--- config.mk ---
export PLATFORM = asap7
export DESIGN_NAME = mem_stage
export DESIGN_NICKNAME = d
export VERILOG_FILES = /design/src/rtl/mem_stage.sv
export SDC_FILE = /design/constraint.sdc
export NUM_CORES = 1
export LEC_CHECK = 0
export BUFFER_PORTS_ARGS = -buffer_cell BUFx2_ASAP7_75t_R
export CAP_MARGIN = 20
export CORE_MARGIN = 1
export CORE_UTILIZATION = 55
export CORNER = WC
export CTS_BUF_LIST = BUFx8_ASAP7_75t_R BUFx16f_ASAP7_75t_R
export DETAILED_ROUTE_END_ITERATION = 10
export PLACE_DENSITY = 0.83
export SETUP_SLACK_MARGIN = 20.0
export SLEW_MARGIN = 30
export SYNTH_ARGS = -nofsm -noshare
export SYNTH_HDL_FRONTEND = slang
export SYNTH_SLANG_ARGS = --single-unit
--- constraint.sdc ---
# times in ps, capacitances in fF
create_clock -name clk -period 540 [get_ports clk]
set_input_delay 0 -clock clk [delete_from_list [all_inputs] [get_ports clk]]
set_output_delay 0 -clock clk [all_outputs]
set_load 0.5 [all_outputs]
--- src/rtl/mem_stage.sv ---
`default_nettype none
// ============================================================================
// mem_stage : RV32I memory-access pipeline stage (load/store bus FSM, branch
//             resolution, MEM/WB register).           Rev 1.0
// ============================================================================

module mem_stage #(
    parameter int XLEN    = 32,
    parameter int RD_W    = 5,
    parameter int WB_W    = 2,
    parameter int TIMEOUT = 15
) (
    input  logic              clk,
    input  logic              rst,
    input  logic              ex_valid,
    input  logic [2:0]        mem_ctrl,
    input  logic [2:0]        funct3,
    input  logic [WB_W-1:0]   wb_ctrl_in,
    input  logic [XLEN-1:0]   alu_result,
    input  logic [XLEN-1:0]   store_data,
    input  logic              zero_in,
    input  logic              lt_in,
    input  logic              ltu_in,
    input  logic [RD_W-1:0]   rd_in,
    output logic              mem_stall,
    output logic              branch_taken,
    output logic              dmem_req,
    output logic              dmem_we,
    output logic [XLEN-1:0]   dmem_addr,
    output logic [XLEN/8-1:0] dmem_be,
    output logic [XLEN-1:0]   dmem_wdata,
    input  logic              dmem_gnt,
    input  logic              dmem_rvalid,
    input  logic [XLEN-1:0]   dmem_rdata,
    output logic              wb_valid,
    output logic              wb_err,
    output logic [WB_W-1:0]   wb_ctrl,
    output logic [XLEN-1:0]   wb_alu,
    output logic [XLEN-1:0]   wb_rdata,
    output logic [RD_W-1:0]   wb_rd
);

    typedef enum logic [1:0] {
        IDLE = 2'd0,
        REQ  = 2'd1,
        RESP = 2'd2
    } state_t;

    localparam logic [7:0] C_CNT_LAST = 8'(TIMEOUT - 1);

    state_t            r_state;
    logic [7:0]        r_cnt;
    logic [2:0]        r_funct3;
    logic [XLEN-1:0]   r_addr;
    logic [WB_W-1:0]   r_wb_ctrl;
    logic [RD_W-1:0]   r_rd;

    logic              w_memwrite;
    logic              w_memread;
    logic              w_is_mem;
    logic              w_bad_f3;
    logic              w_misalign;
    logic              w_illegal;
    logic              w_accept;
    logic              w_cond;
    logic [XLEN/8-1:0] w_st_be;
    logic [XLEN-1:0]   w_st_wdata;
    logic [XLEN-1:0]   w_ld_shift;
    logic [XLEN-1:0]   w_ld_data;

    assign w_memwrite = mem_ctrl[2];
    assign w_memread  = mem_ctrl[1];
    assign w_is_mem   = w_memwrite | w_memread;
    assign w_bad_f3   = (funct3 == 3'b011) || (funct3 == 3'b110) || (funct3 == 3'b111);
    assign w_misalign = ((funct3[1:0] == 2'b01) && alu_result[0]) ||
                        ((funct3[1:0] == 2'b10) && (alu_result[1:0] != 2'b00));
    assign w_illegal  = w_is_mem && ((w_memwrite && w_memread) || w_bad_f3 || w_misalign);
    assign w_accept   = ex_valid && w_is_mem && !w_illegal;

    assign mem_stall    = (r_state != IDLE) || w_accept;
    assign branch_taken = ex_valid & mem_ctrl[0] & w_cond;

    always_comb begin
        w_cond = 1'b0;
        case (funct3)
            3'b000:  w_cond = zero_in;
            3'b001:  w_cond = !zero_in;
            3'b100:  w_cond = lt_in;
            3'b101:  w_cond = !lt_in;
            3'b110:  w_cond = ltu_in;
            3'b111:  w_cond = !ltu_in;
            default: w_cond = 1'b0;
        endcase
    end

    // Sub-word stores replicate the datum across lanes; the byte enables pick the lane.
    always_comb begin
        w_st_be    = 4'b1111;
        w_st_wdata = store_data;
        case (funct3[1:0])
            2'b00: begin
                w_st_be    = 4'b0001 << alu_result[1:0];
                w_st_wdata = {4{store_data[7:0]}};
            end
            2'b01: begin
                w_st_be    = 4'b0011 << {alu_result[1], 1'b0};
                w_st_wdata = {2{store_data[15:0]}};
            end
            default: ;
        endcase
    end

    assign w_ld_shift = dmem_rdata >> {r_addr[1:0], 3'b000};

    always_comb begin
        w_ld_data = w_ld_shift;
        case (r_funct3)
            3'b000:  w_ld_data = {{24{w_ld_shift[7]}}, w_ld_shift[7:0]};
            3'b001:  w_ld_data = {{16{w_ld_shift[15]}}, w_ld_shift[15:0]};
            3'b100:  w_ld_data = {24'b0, w_ld_shift[7:0]};
            3'b101:  w_ld_data = {16'b0, w_ld_shift[15:0]};
            default: ;
        endcase
    end

    always_ff @(posedge clk) begin
        if (rst) begin
            r_state    <= IDLE;
            r_cnt      <= 8'd0;
            r_funct3   <= 3'd0;
            r_addr     <= '0;
            r_wb_ctrl  <= '0;
            r_rd       <= '0;
            dmem_req   <= 1'b0;
            dmem_we    <= 1'b0;
            dmem_addr  <= '0;
            dmem_be    <= '0;
            dmem_wdata <= '0;
            wb_valid   <= 1'b0;
            wb_err     <= 1'b0;
            wb_ctrl    <= '0;
            wb_alu     <= '0;
            wb_rdata   <= '0;
            wb_rd      <= '0;
        end else begin
            wb_valid <= 1'b0;
            case (r_state)
                IDLE: begin
                    if (w_accept) begin
                        r_funct3   <= funct3;
                        r_addr     <= alu_result;
                        r_wb_ctrl  <= wb_ctrl_in;
                        r_rd       <= rd_in;
                        r_cnt      <= 8'd0;
                        dmem_req   <= 1'b1;
                        dmem_we    <= w_memwrite;
                        dmem_addr  <= {alu_result[XLEN-1:2], 2'b00};
                        dmem_be    <= w_memwrite ? w_st_be : 4'b1111;
                        dmem_wdata <= w_memwrite ? w_st_wdata : '0;
                        r_state    <= REQ;
                    end else if (ex_valid) begin
                        // Non-memory and illegal ops retire straight from the EX/MEM slot.
                        wb_valid <= 1'b1;
                        wb_err   <= w_illegal;
                        wb_ctrl  <= w_illegal ? '0 : wb_ctrl_in;
                        wb_alu   <= alu_result;
                        wb_rdata <= '0;
                        wb_rd    <= rd_in;
                    end
                end
                REQ: begin
                    if (dmem_gnt) begin
                        dmem_req <= 1'b0;
                        r_cnt    <= 8'd0;
                        if (dmem_we) begin
                            wb_valid <= 1'b1;
                            wb_err   <= 1'b0;
                            wb_ctrl  <= r_wb_ctrl;
                            wb_alu   <= r_addr;
                            wb_rdata <= '0;
                            wb_rd    <= r_rd;
                            r_state  <= IDLE;
                        end else begin
                            r_state  <= RESP;
                        end
                    end else if (r_cnt == C_CNT_LAST) begin
                        dmem_req <= 1'b0;
                        wb_valid <= 1'b1;
                        wb_err   <= 1'b1;
                        wb_ctrl  <= '0;
                        wb_alu   <= r_addr;
                        wb_rdata <= '0;
                        wb_rd    <= r_rd;
                        r_state  <= IDLE;
                    end else begin
                        r_cnt <= r_cnt + 8'd1;
                    end
                end
                RESP: begin
                    if (dmem_rvalid) begin
                        wb_valid <= 1'b1;
                        wb_err   <= 1'b0;
                        wb_ctrl  <= r_wb_ctrl;
                        wb_alu   <= r_addr;
                        wb_rdata <= w_ld_data;
                        wb_rd    <= r_rd;
                        r_state  <= IDLE;
                    end else if (r_cnt == C_CNT_LAST) begin
                        wb_valid <= 1'b1;
                        wb_err   <= 1'b1;
                        wb_ctrl  <= '0;
                        wb_alu   <= r_addr;
                        wb_rdata <= '0;
                        wb_rd    <= r_rd;
                        r_state  <= IDLE;
                    end else begin
                        r_cnt <= r_cnt + 8'd1;
                    end
                end
                default: r_state <= IDLE;
            endcase
        end
    end

endmodule

`default_nettype wire

==> results.md, run 1 <==
Pwr:
- Summed over all nets, the switching power comes to approximately 0.00023 W.
- The clock share of power is 0.401.
- VDD sags by at most around 2.8 mV.
- Power spread over the standard cell area amounts to approximately 5000 nW/um^2.
- The sequential cell fraction of total power is 0.386.
- The fraction of power spent switching nets is 0.275.
- The share of total power dissipated in combinational logic is 0.213.
- Summed over all cells, the static leakage comes to 2220 nW.
- The post-layout total power is 0.000823 W.
- Internal power comes to roughly 0.00060 W.

Worst setup path:
- At the worst endpoint, the required time is 621 ps.
- For the worst setup path, the data arrival time is 595 ps.
- The reg2reg setup slack is 26 ps.
- In this run the critical register-to-register path is launched from r_state[1].
- The destination of the worst register-to-register timing path is wb_alu[9].
- The critical path crosses 8 cells after its start point.
- Measured in cells, the most critical reg-to-reg path has a length of 8.
- The most numerous cell type found on the critical path is NAND2x1_ASAP7_75t_R.
- On the critical path the largest part of the delay comes from simple AND/OR/NAND/NOR gates.
- The worst setup path startpoint is r_state[1].
- The count of buffering cells on the critical path with inverters included is 3.
- The maximum single-stage delay on the critical path is 123 ps.
- For this design, the slowest cell found on the critical path is DFFHQNx1_ASAP7_75t_R.
- STA classifies the critical path endpoint as a flip-flop.
- The largest fanout on the critical path is 37.
- The signal on the critical path passes through INVx1 -> NAND2x1 -> AND2x2 -> BUFx6f -> NAND2x1 -> BUFx2 -> OA21x2 -> OAI22x1.
- The critical path ends at wb_alu[9].
- The worst setup path is of the reg2reg kind.
- The worst setup path is launched from a flip-flop.

CTS:
- The clock-pin slew on the worst setup and hold paths is 21 ps.
- CTS built an H-tree with a depth of 4.
- The source-to-sink clock delay at the later pin of the worst-skew pair is 112 ps.
- The maximum buffer depth of the clock tree is 2.
- TritonCTS built the clock tree.
- The number of clock buffers inserted by TritonCTS is 17.
- The TritonCTS sink count is 163.
- In this run the clock root is driven by a BUFx8_ASAP7_75t_R.

Logic synthesis:
- The count of cell types in the netlist is 31.
- The biggest area contributor in the post-synthesis netlist is DFFHQNx1_ASAP7_75t_R.
- The mean cell area of the mapped netlist is 0.119 sq um.
- The top cell type's share of synthesized area is 0.364.
- Synthesis produced 1095 cells.
- The count of warnings emitted by yosys is 1.
- In this run, synthesis produced a sequential element count of 163.
- Summing every instance area after synthesis gives 131 sq um.
- Sorting the synthesized cells by area gives the leading types as DFFHQNx1_ASAP7_75t_R, BUFx2_ASAP7_75t_R, OAI22x1_ASAP7_75t_R, OA211x2_ASAP7_75t_R, OA21x2_ASAP7_75t_R.
- For this run, the register share of the synthesized area comes to 0.364.

Timing:
- The clock skew is between 9 and 10 ps.
- At the pin with the least slew margin, the transition time is 203 ps.
- The number of max-slew violations in the final report is 0.
- For this run, the top clock speed supported by timing is between 1500 and 2000 MHz.
- The final clock period utilization by the worst path is 0.951.
- The final number of hold-violating endpoints is 0.
- Measured against its own limit, the worst slew margin works out to 0.367.
- The setup slack of the critical path after layout is 26.3 ps.
- After layout, the minimum clock period comes to 514 ps.
- The total negative setup slack is 0 ps.
- The number of setup violations in the final report is 0.
- Setup repair after global routing left no endpoint under its margin.

Route:
- The remaining antenna violation count is 0.
- The first-pass iteration count of the detailed router is 4.
- The total number of vias is 10.7k.
- The DRC violation count after routing is 0.
- After detailed routing, the M3 layer carries 1.56 mm of wire.
- The final wirelength is around 3.2 mm.
- The average routed wire per standard cell is around 2 um.
- The M2 layer wirelength in the final routing is roughly 1.1 mm.
- After detailed routing, the number of vias per cell comes to 6.87.
- The number of design-rule violations left by the first detailed-router iteration is 181.
- Wire segments on M4 add up to 448 um in the final route.

Die:
- During I/O placement, the number of pins put on the boundary was ~260.
- The area enclosed by the die boundary is 303 sq um.
- The initialized floorplan defines 56 standard-cell rows.
- The initial utilization of the core area, before any placement, comes to 0.563.
- From bottom edge to top edge, the die measures 17.4 um.
- The core area is 232 sq um.
- The die is 17.4 um wide.

Placed design:
- During placement, the flow inserted port buffers numbering around 260.
- The final RePlAce weighted congestion is between 0.5 and 0.6.
- The total placed cells including tap cells is around 1.3k.
- Before CTS, the worst setup slack after placement is roughly 50 ps.
- The half-perimeter wire length after placement is 2.11 mm.

Global routing:
- The number of global-route vias before repair is 9923.
- The global router's overall resource usage is 0.124.
- The first global-routing pass estimated 4.90 mm of wire.
- Entering global routing, the biggest net connects 75 pins.
- Summed over all layers, the global routing overflow is 0.

Cells and area:
- Excluding fillers, the count of instances in the completed layout stands at ~1.6k.
- The repair_antennas step left the layout with diodes totalling 0.
- The area growth from synthesis to final layout is 25.8%.
- Measured on the finished design, the core utilization comes to 0.708.
- Of the cells placed in the final design, the portion with a size suffix greater than 1 is 0.548.
- The number of nets in the layout is 1546.

Flow run:
- The max-capacitance violation count is 0.

Worst hold path:
- In this run the worst hold path is classified as in2reg.

Outcome:
- The run finished with clean final reports.
-- power by group through the flow --
stage / Clock [W] / Combinational [W] / Sequential [W]
after floorplan: 0 / 0.000128 / 0.000324
after global placement: 0 / 0.000150 / 0.000326
after detailed placement: 0 / 0.000151 / 0.000326
after CTS: 0.000333 / 0.000173 / 0.000317
after global routing: 0.000341 / 0.000184 / 0.000318
final: 0.000330 / 0.000176 / 0.000317
-- synthesized netlist by cell type --
cell type / number
NOR2x1_ASAP7_75t_R: 12
BUFx2_ASAP7_75t_R: 139
OR3x1_ASAP7_75t_R: 15
OA211x2_ASAP7_75t_R: 77
INVx1_ASAP7_75t_R: 177
OAI21x1_ASAP7_75t_R: 14
DFFHQNx1_ASAP7_75t_R: 163
AO21x1_ASAP7_75t_R: 70
AO32x1_ASAP7_75t_R: 2
AND4x1_ASAP7_75t_R: 3
AO22x1_ASAP7_75t_R: 7
AND2x2_ASAP7_75t_R: 62
XNOR2x2_ASAP7_75t_R: 4
AO211x2_ASAP7_75t_R: 2
BUFx4f_ASAP7_75t_R: 1
AND5x1_ASAP7_75t_R: 2
TIELOx1_ASAP7_75t_R: 1
AND3x1_ASAP7_75t_R: 23
AOI21x1_ASAP7_75t_R: 17
NOR3x1_ASAP7_75t_R: 1
OA22x2_ASAP7_75t_R: 3
OAI22x1_ASAP7_75t_R: 64
BUFx12f_ASAP7_75t_R: 8
OR2x2_ASAP7_75t_R: 38
AOI221x1_ASAP7_75t_R: 1
OA21x2_ASAP7_75t_R: 82
BUFx6f_ASAP7_75t_R: 3
BUFx3_ASAP7_75t_R: 22
NAND2x1_ASAP7_75t_R: 76
OR4x1_ASAP7_75t_R: 4
AOI211x1_ASAP7_75t_R: 2
-- kinds of logic (layout without fill, tap and decap cells) --
group                  Yosys count  in the layout  share of synthesized area
AO/OA/AOI/OAI                  341            341                      0.299
AND/OR/NAND/NOR                236            236                      0.160
other                            1              2                   0.000335
flip-flops                     163            163                      0.364
buffers and inverters          350            696                      0.172
XOR/XNOR                         4              4                    0.00491
-- flip-flops by register name, indices dropped and copies added (netlist names), 2 cells and up --
name / flops
dmem_be: 4
dmem_wdata: 32
r_addr: 32
r_cnt: 8
r_funct3: 3
r_rd: 5
r_state: 2
r_wb_ctrl: 2
wb_alu: 32
wb_ctrl: 2
wb_rd: 5
wb_rdata: 32
-- cells in the final DEF, fill, tap and decap left out, drive strengths merged --
master / Yosys / layout
AND2: 62 / 62
AND3: 23 / 23
AND4: 3 / 3
AND5: 2 / 2
AO21: 70 / 70
AO211: 2 / 2
AO22: 7 / 7
AO32: 2 / 2
AOI21: 17 / 17
AOI211: 2 / 2
AOI221: 1 / 1
BUF: 173 / 506
CKINVDC: 0 / 5
DFFHQN: 163 / 163
INV: 177 / 185
NAND2: 76 / 76
NOR2: 12 / 12
NOR3: 1 / 1
OA21: 82 / 82
OA211: 77 / 77
OA22: 3 / 3
OAI21: 14 / 14
OAI22: 64 / 64
OR2: 38 / 38
OR3: 15 / 15
OR4: 4 / 4
TIELO: 1 / 2
XNOR2: 4 / 4
-- worst min-delay path by stage --
stage,start,end,slack (ps),cells past startpoint
6_report,rd_in[0],wb_rd[0],2,6
5_1_grt,alu_result[21],wb_alu[21],0.2,6
4_1_cts,alu_result[13],wb_alu[13],0.05,6
3_5_place_dp,rst,dmem_be[0],45,2
3_3_place_gp,rst,dmem_be[0],45,2
2_1_floorplan,rst,dmem_be[0],-7,1
-- worst register-to-register path: cells and delay by family (launching register included) --
kind,cells,stage delay [ps]
buffers and inverters,3,132
and+or+nand+nor,3,183
DFF,1,123
AOI/OAI and AO/OA,2,45
-- layout make-up --
type	instances	area, sq um
Tie cell	2	0.0875
Multi-Input combinational cell	581	60.7
Tap cell	112	3.27
Sequential cell	163	47.5
Timing Repair Buffer	487	36.6
Fill cell	1093	67.6
Inverter	177	7.77
Clock buffer	19	5.95
Clock inverter	13	2.33
-- stage by stage --
step	area [sq um]	hold WS (ps)
2_1_floorplan	131	-7.00
5_1_grt	164	0.230
3_3_place_gp	140	45.1
6_report	164	1.76
3_5_place_dp	140	45.1
4_1_cts	163	0.0459
-- metal layers --
layer | up-vias | track usage | part of all wire
M1 | 4172 | - | -
M2 | 5543 | 0.264 | 0.33
M3 | 831 | 0.257 | 0.49
M4 | 135 | 0.0517 | 0.14
M5 | 0 | 0.0295 | 0.035
M6 | 0 | 0 | 0
M7 | - | 0 | 0
-- repair_timing --
action | CTS | global route
hold buffers | 195 | 3
resized for setup | 0 | 2
setup endpoints to repair | 0 | 23
setup buffers | 0 | 2
hold endpoints to repair | 146 | 5
(Power assumes the default switching activity.)
==> run 2: changes to the inputs <==
- CORE_UTILIZATION: 55 -> 56
- CTS_BUF_LIST: BUFx8_ASAP7_75t_R BUFx16f_ASAP7_75t_R -> BUFx2_ASAP7_75t_R BUFx4_ASAP7_75t_R BUFx8_ASAP7_75t_R
- PLACE_DENSITY: 0.83 -> 0.84
==> run 2 against run 1 <==
  * Die area shrank 1.6%
  * Final cell count grew 4.3%
  * Maximum frequency grew 0.51%
  * Register-to-register slack gained 3 ps
  * Design area grew 1.2%
  * Total power shrank 14%
  * Worst hold slack gained 3.8 ps
==> results.md, run 2 (synthesized netlist as in run 1, its figures left out) <==
Outcome:
- The flow ran to the end, and the final reports show no timing, DRC or antenna violations.

Route:
- The number of design-rule violations left by the first detailed-router iteration is 172 (-5.0%).
- The total number of vias is 10.9k (+2.2%).
- The DRC violation count after routing came to 0 (unchanged).
- The remaining antenna violation count was 0 (unchanged).
- The final wirelength was 3.28 mm (+3.2%).
- The first-pass iteration count of the detailed router was 4 (unchanged).
- The average routed wire per standard cell is 2.02 um (-1.1%).
- The average via count per standard cell is 6.73 (-2.1%).

Global routing:
- The number of global-route vias before repair is 10.6k (+7.2%).
- The global router's overall resource usage came to 0.131 (+0.00739).
- The wire length of the first global-routing pass came to 5.17 mm (+5.5%).
- The final global-route overflow total is 0 (unchanged).
- The maximum number of pins on one net before global-route repair is 54 (-28%).

Cells and area:
- The number of fill cells is 1061 (-2.9%).
- The area used by multi-input combinational logic is 60.6 sq um (-0.29%).
- The library cell used most frequently in the layout, excluding fill and tap cells, is BUFx2_ASAP7_75t_R.
- The total area of sequential cells is 47.5 sq um (about the same).
- The antenna diode count was 0 (unchanged).
- In the layout the commonest cells are BUFx2_ASAP7_75t_R, INVx1_ASAP7_75t_R, DFFHQNx1_ASAP7_75t_R, OA21x2_ASAP7_75t_R, OA211x2_ASAP7_75t_R.
- The area growth from synthesis to final layout is 27.3%.
- The number of nets in the layout is 1614 (+4.4%).
- The share of cells above drive strength 1 is 0.568 (+0.0201).

CTS:
- The TritonCTS sink count is 163 (unchanged).
- The source-to-sink clock delay at the later pin of the worst-skew pair is 116 ps (+3 ps).
- The number of clock buffers inserted by TritonCTS is 17 (unchanged).
- The total number of H-tree levels is 4 (unchanged).
- TritonCTS built the clock tree.
- The clock-pin slew on the worst setup and hold paths is 27 ps (+6 ps).
- The maximum buffer depth of the clock tree is 2 (unchanged).
- The cell at the root of the clock tree is BUFx4_ASAP7_75t_R.

Timing:
- The number of setup violations in the final report is 0 (unchanged).
- The final clock period utilization by the worst path is 0.947 (-0.00481).
- The clock skew is 7.89 ps (-1.32 ps).
- The highest attainable clock frequency is 1960 MHz (+0.51%).
- The final number of hold-violating endpoints is 0 (unchanged).
- The worst hold-check slack came to 5.59 ps (+3.84 ps).
- Setup repair after global routing left no endpoint under its margin.
- The number of max-slew violations in the final report is 0 (unchanged).
- The relative slew slack is 0.350 (-0.0171).
- The total negative setup slack is 0 ps (unchanged).
- The transition time of the tightest slew-check pin is 208 ps (+5.48 ps).
- The shortest clock period the worst path allows after layout was 511 ps (-2.60 ps).

Die:
- The effective utilization at floorplan is 0.567 (+0.00399).
- The core area is 230 sq um (-0.70%).
- The area enclosed by the die boundary came to 298 sq um (-1.6%).
- The number of top-level design ports is 262 (unchanged).
- The height of the die is 17.3 um (-0.79%).
- The placement row count is 56 (unchanged).
- The horizontal extent of the die is 17.3 um (-0.79%).

Worst setup path:
- The arrival time reported for the critical path endpoint was 598 ps (+4 ps).
- The worst setup path startpoint is r_cnt[5].
- The reg-to-reg startpoint is r_cnt[5].
- The endpoint of the worst setup timing path is wb_alu[14].
- The critical path is of the reg2reg type.
- The largest fanout on the critical path is 17 (-54%).
- The reg2reg setup slack is 29 ps (+3 ps).
- The depth of the worst register-to-register path came to 8 (unchanged).
- The required time at the worst-slack endpoint came to 627 ps (+6 ps).
- The destination of the worst register-to-register timing path is wb_alu[14].
- STA classifies the critical path endpoint as a flip-flop.
- The kind of start point of the critical path is a flip-flop.

Placed design:
- The final RePlAce weighted congestion was 0.579 (+3.3%).
- The count of port buffers added during placement is 259 (unchanged).
- The half-perimeter wire length after placement is 2.14 mm (+1.7%).

Pwr:
- The fraction of power spent switching nets is 0.291 (+0.0169).
- The clock share of power is 0.295 (-0.106).
- The sequential cell fraction of total power is 0.445 (+0.059).
- The reported leakage power is 2250 nW (+1.1%).
- The net switching power is 0.000207 W (-8.4%).
- The share of power burned in combinational logic came to 0.260 (+0.047).
- The power density over cell area is 4270 nW/um^2 (-15%).
- The internal power component is 0.000501 W (-16%).
- The worst supply voltage drop on vdd is 2.05 mV (-25%).

Flow run:
- The max-capacitance violation count came to 0 (unchanged).

Worst hold path:
- The worst hold path belongs to the class in2reg.
## run 2: cell count changes in the layout (fill, tap and decap cells not counted), moves of 4 or more
cell,change
BUFx16f_ASAP7_75t_R,-18
BUFx2_ASAP7_75t_R,+64
BUFx6f_ASAP7_75t_R,+4
BUFx8_ASAP7_75t_R,+16
INVx4_ASAP7_75t_R,+4
## run 2: layout make-up
cell class / instances / share of cell area
Clock buffer: 19 / 0.0189
Clock inverter: 12 / 0.0120
Inverter: 177 / 0.0468
Multi-Input combinational cell: 581 / 0.364
Sequential cell: 163 / 0.286
Tap cell: 112 / 0.0197
Tie cell: 2 / 0.000526
Timing Repair Buffer: 555 / 0.252
## run 2: stage by stage
step / std cells / util / power (W) / worst slack [ps] / cell area, sq um
5_1_grt: 1621 / 0.722 / 0.000729 / 20.0 / 166
3_5_place_dp: 1323 / 0.613 / 0.000478 / 49.4 / 141
4_1_cts: 1610 / 0.717 / 0.000707 / 34.5 / 165
3_3_place_gp: 1318 / 0.610 / 0.000476 / 52.0 / 140
6_report: 1621 / 0.722 / 0.000710 / 28.9 / 166
2_1_floorplan: 1096 / - / 0.000452 / 71.5 / 131
## run 2: worst min-delay path by stage
stage                     slack (ps)           start            to  depth (start not counted)
after global routing             0.6        dmem_gnt      r_cnt[2]                          5
final                              6       funct3[1]    dmem_be[1]                          4
after detailed placement          47  dmem_rdata[31]  wb_rdata[31]                          3
after floorplan                   -7             rst    dmem_be[0]                          1
after CTS                        0.2  dmem_rdata[17]  wb_rdata[17]                          6
after global placement            46  dmem_rdata[30]  wb_rdata[30]                          3
## run 2: per-layer routing
| layer | wire length, um | track usage | vias to the layer above |
|---|---|---|---|
| M4 | 420 | 0.0504 | 144 |
| M3 | 1680 | 0.282 | 808 |
| M1 | - | - | 4307 |
| M2 | 1070 | 0.272 | 5652 |
| M7 | 0 | 0 | - |
| M6 | 0 | 0 | 0 |
| M5 | 109 | 0.0317 | 0 |
## run 2: worst max-delay path: stages, from the launching register on
cell                  delay [ps]
DFFHQNx1_ASAP7_75t_R          98
AND4x1_ASAP7_75t_R            53
AND5x1_ASAP7_75t_R            87
NOR2x1_ASAP7_75t_R            27
OA21x2_ASAP7_75t_R            58
BUFx6f_ASAP7_75t_R            45
BUFx6f_ASAP7_75t_R            39
OA21x2_ASAP7_75t_R            44
OAI22x1_ASAP7_75t_R           23
## run 2: power by group through the flow
stage	registers, W	clock network (W)	logic (W)
2_1_floorplan	0.000324	0	0.000128
6_report	0.000316	0.000210	0.000185
5_1_grt	0.000316	0.000220	0.000193
4_1_cts	0.000316	0.000210	0.000181
3_3_place_gp	0.000326	0	0.000150
3_5_place_dp	0.000326	0	0.000152
## run 2: what timing repair did
item,4_1_cts,5_1_grt
setup buffers,0,3
resized for setup,0,2
endpoints found under the setup margin,0,9
hold buffers,256,4
endpoints found under the hold margin,154,4
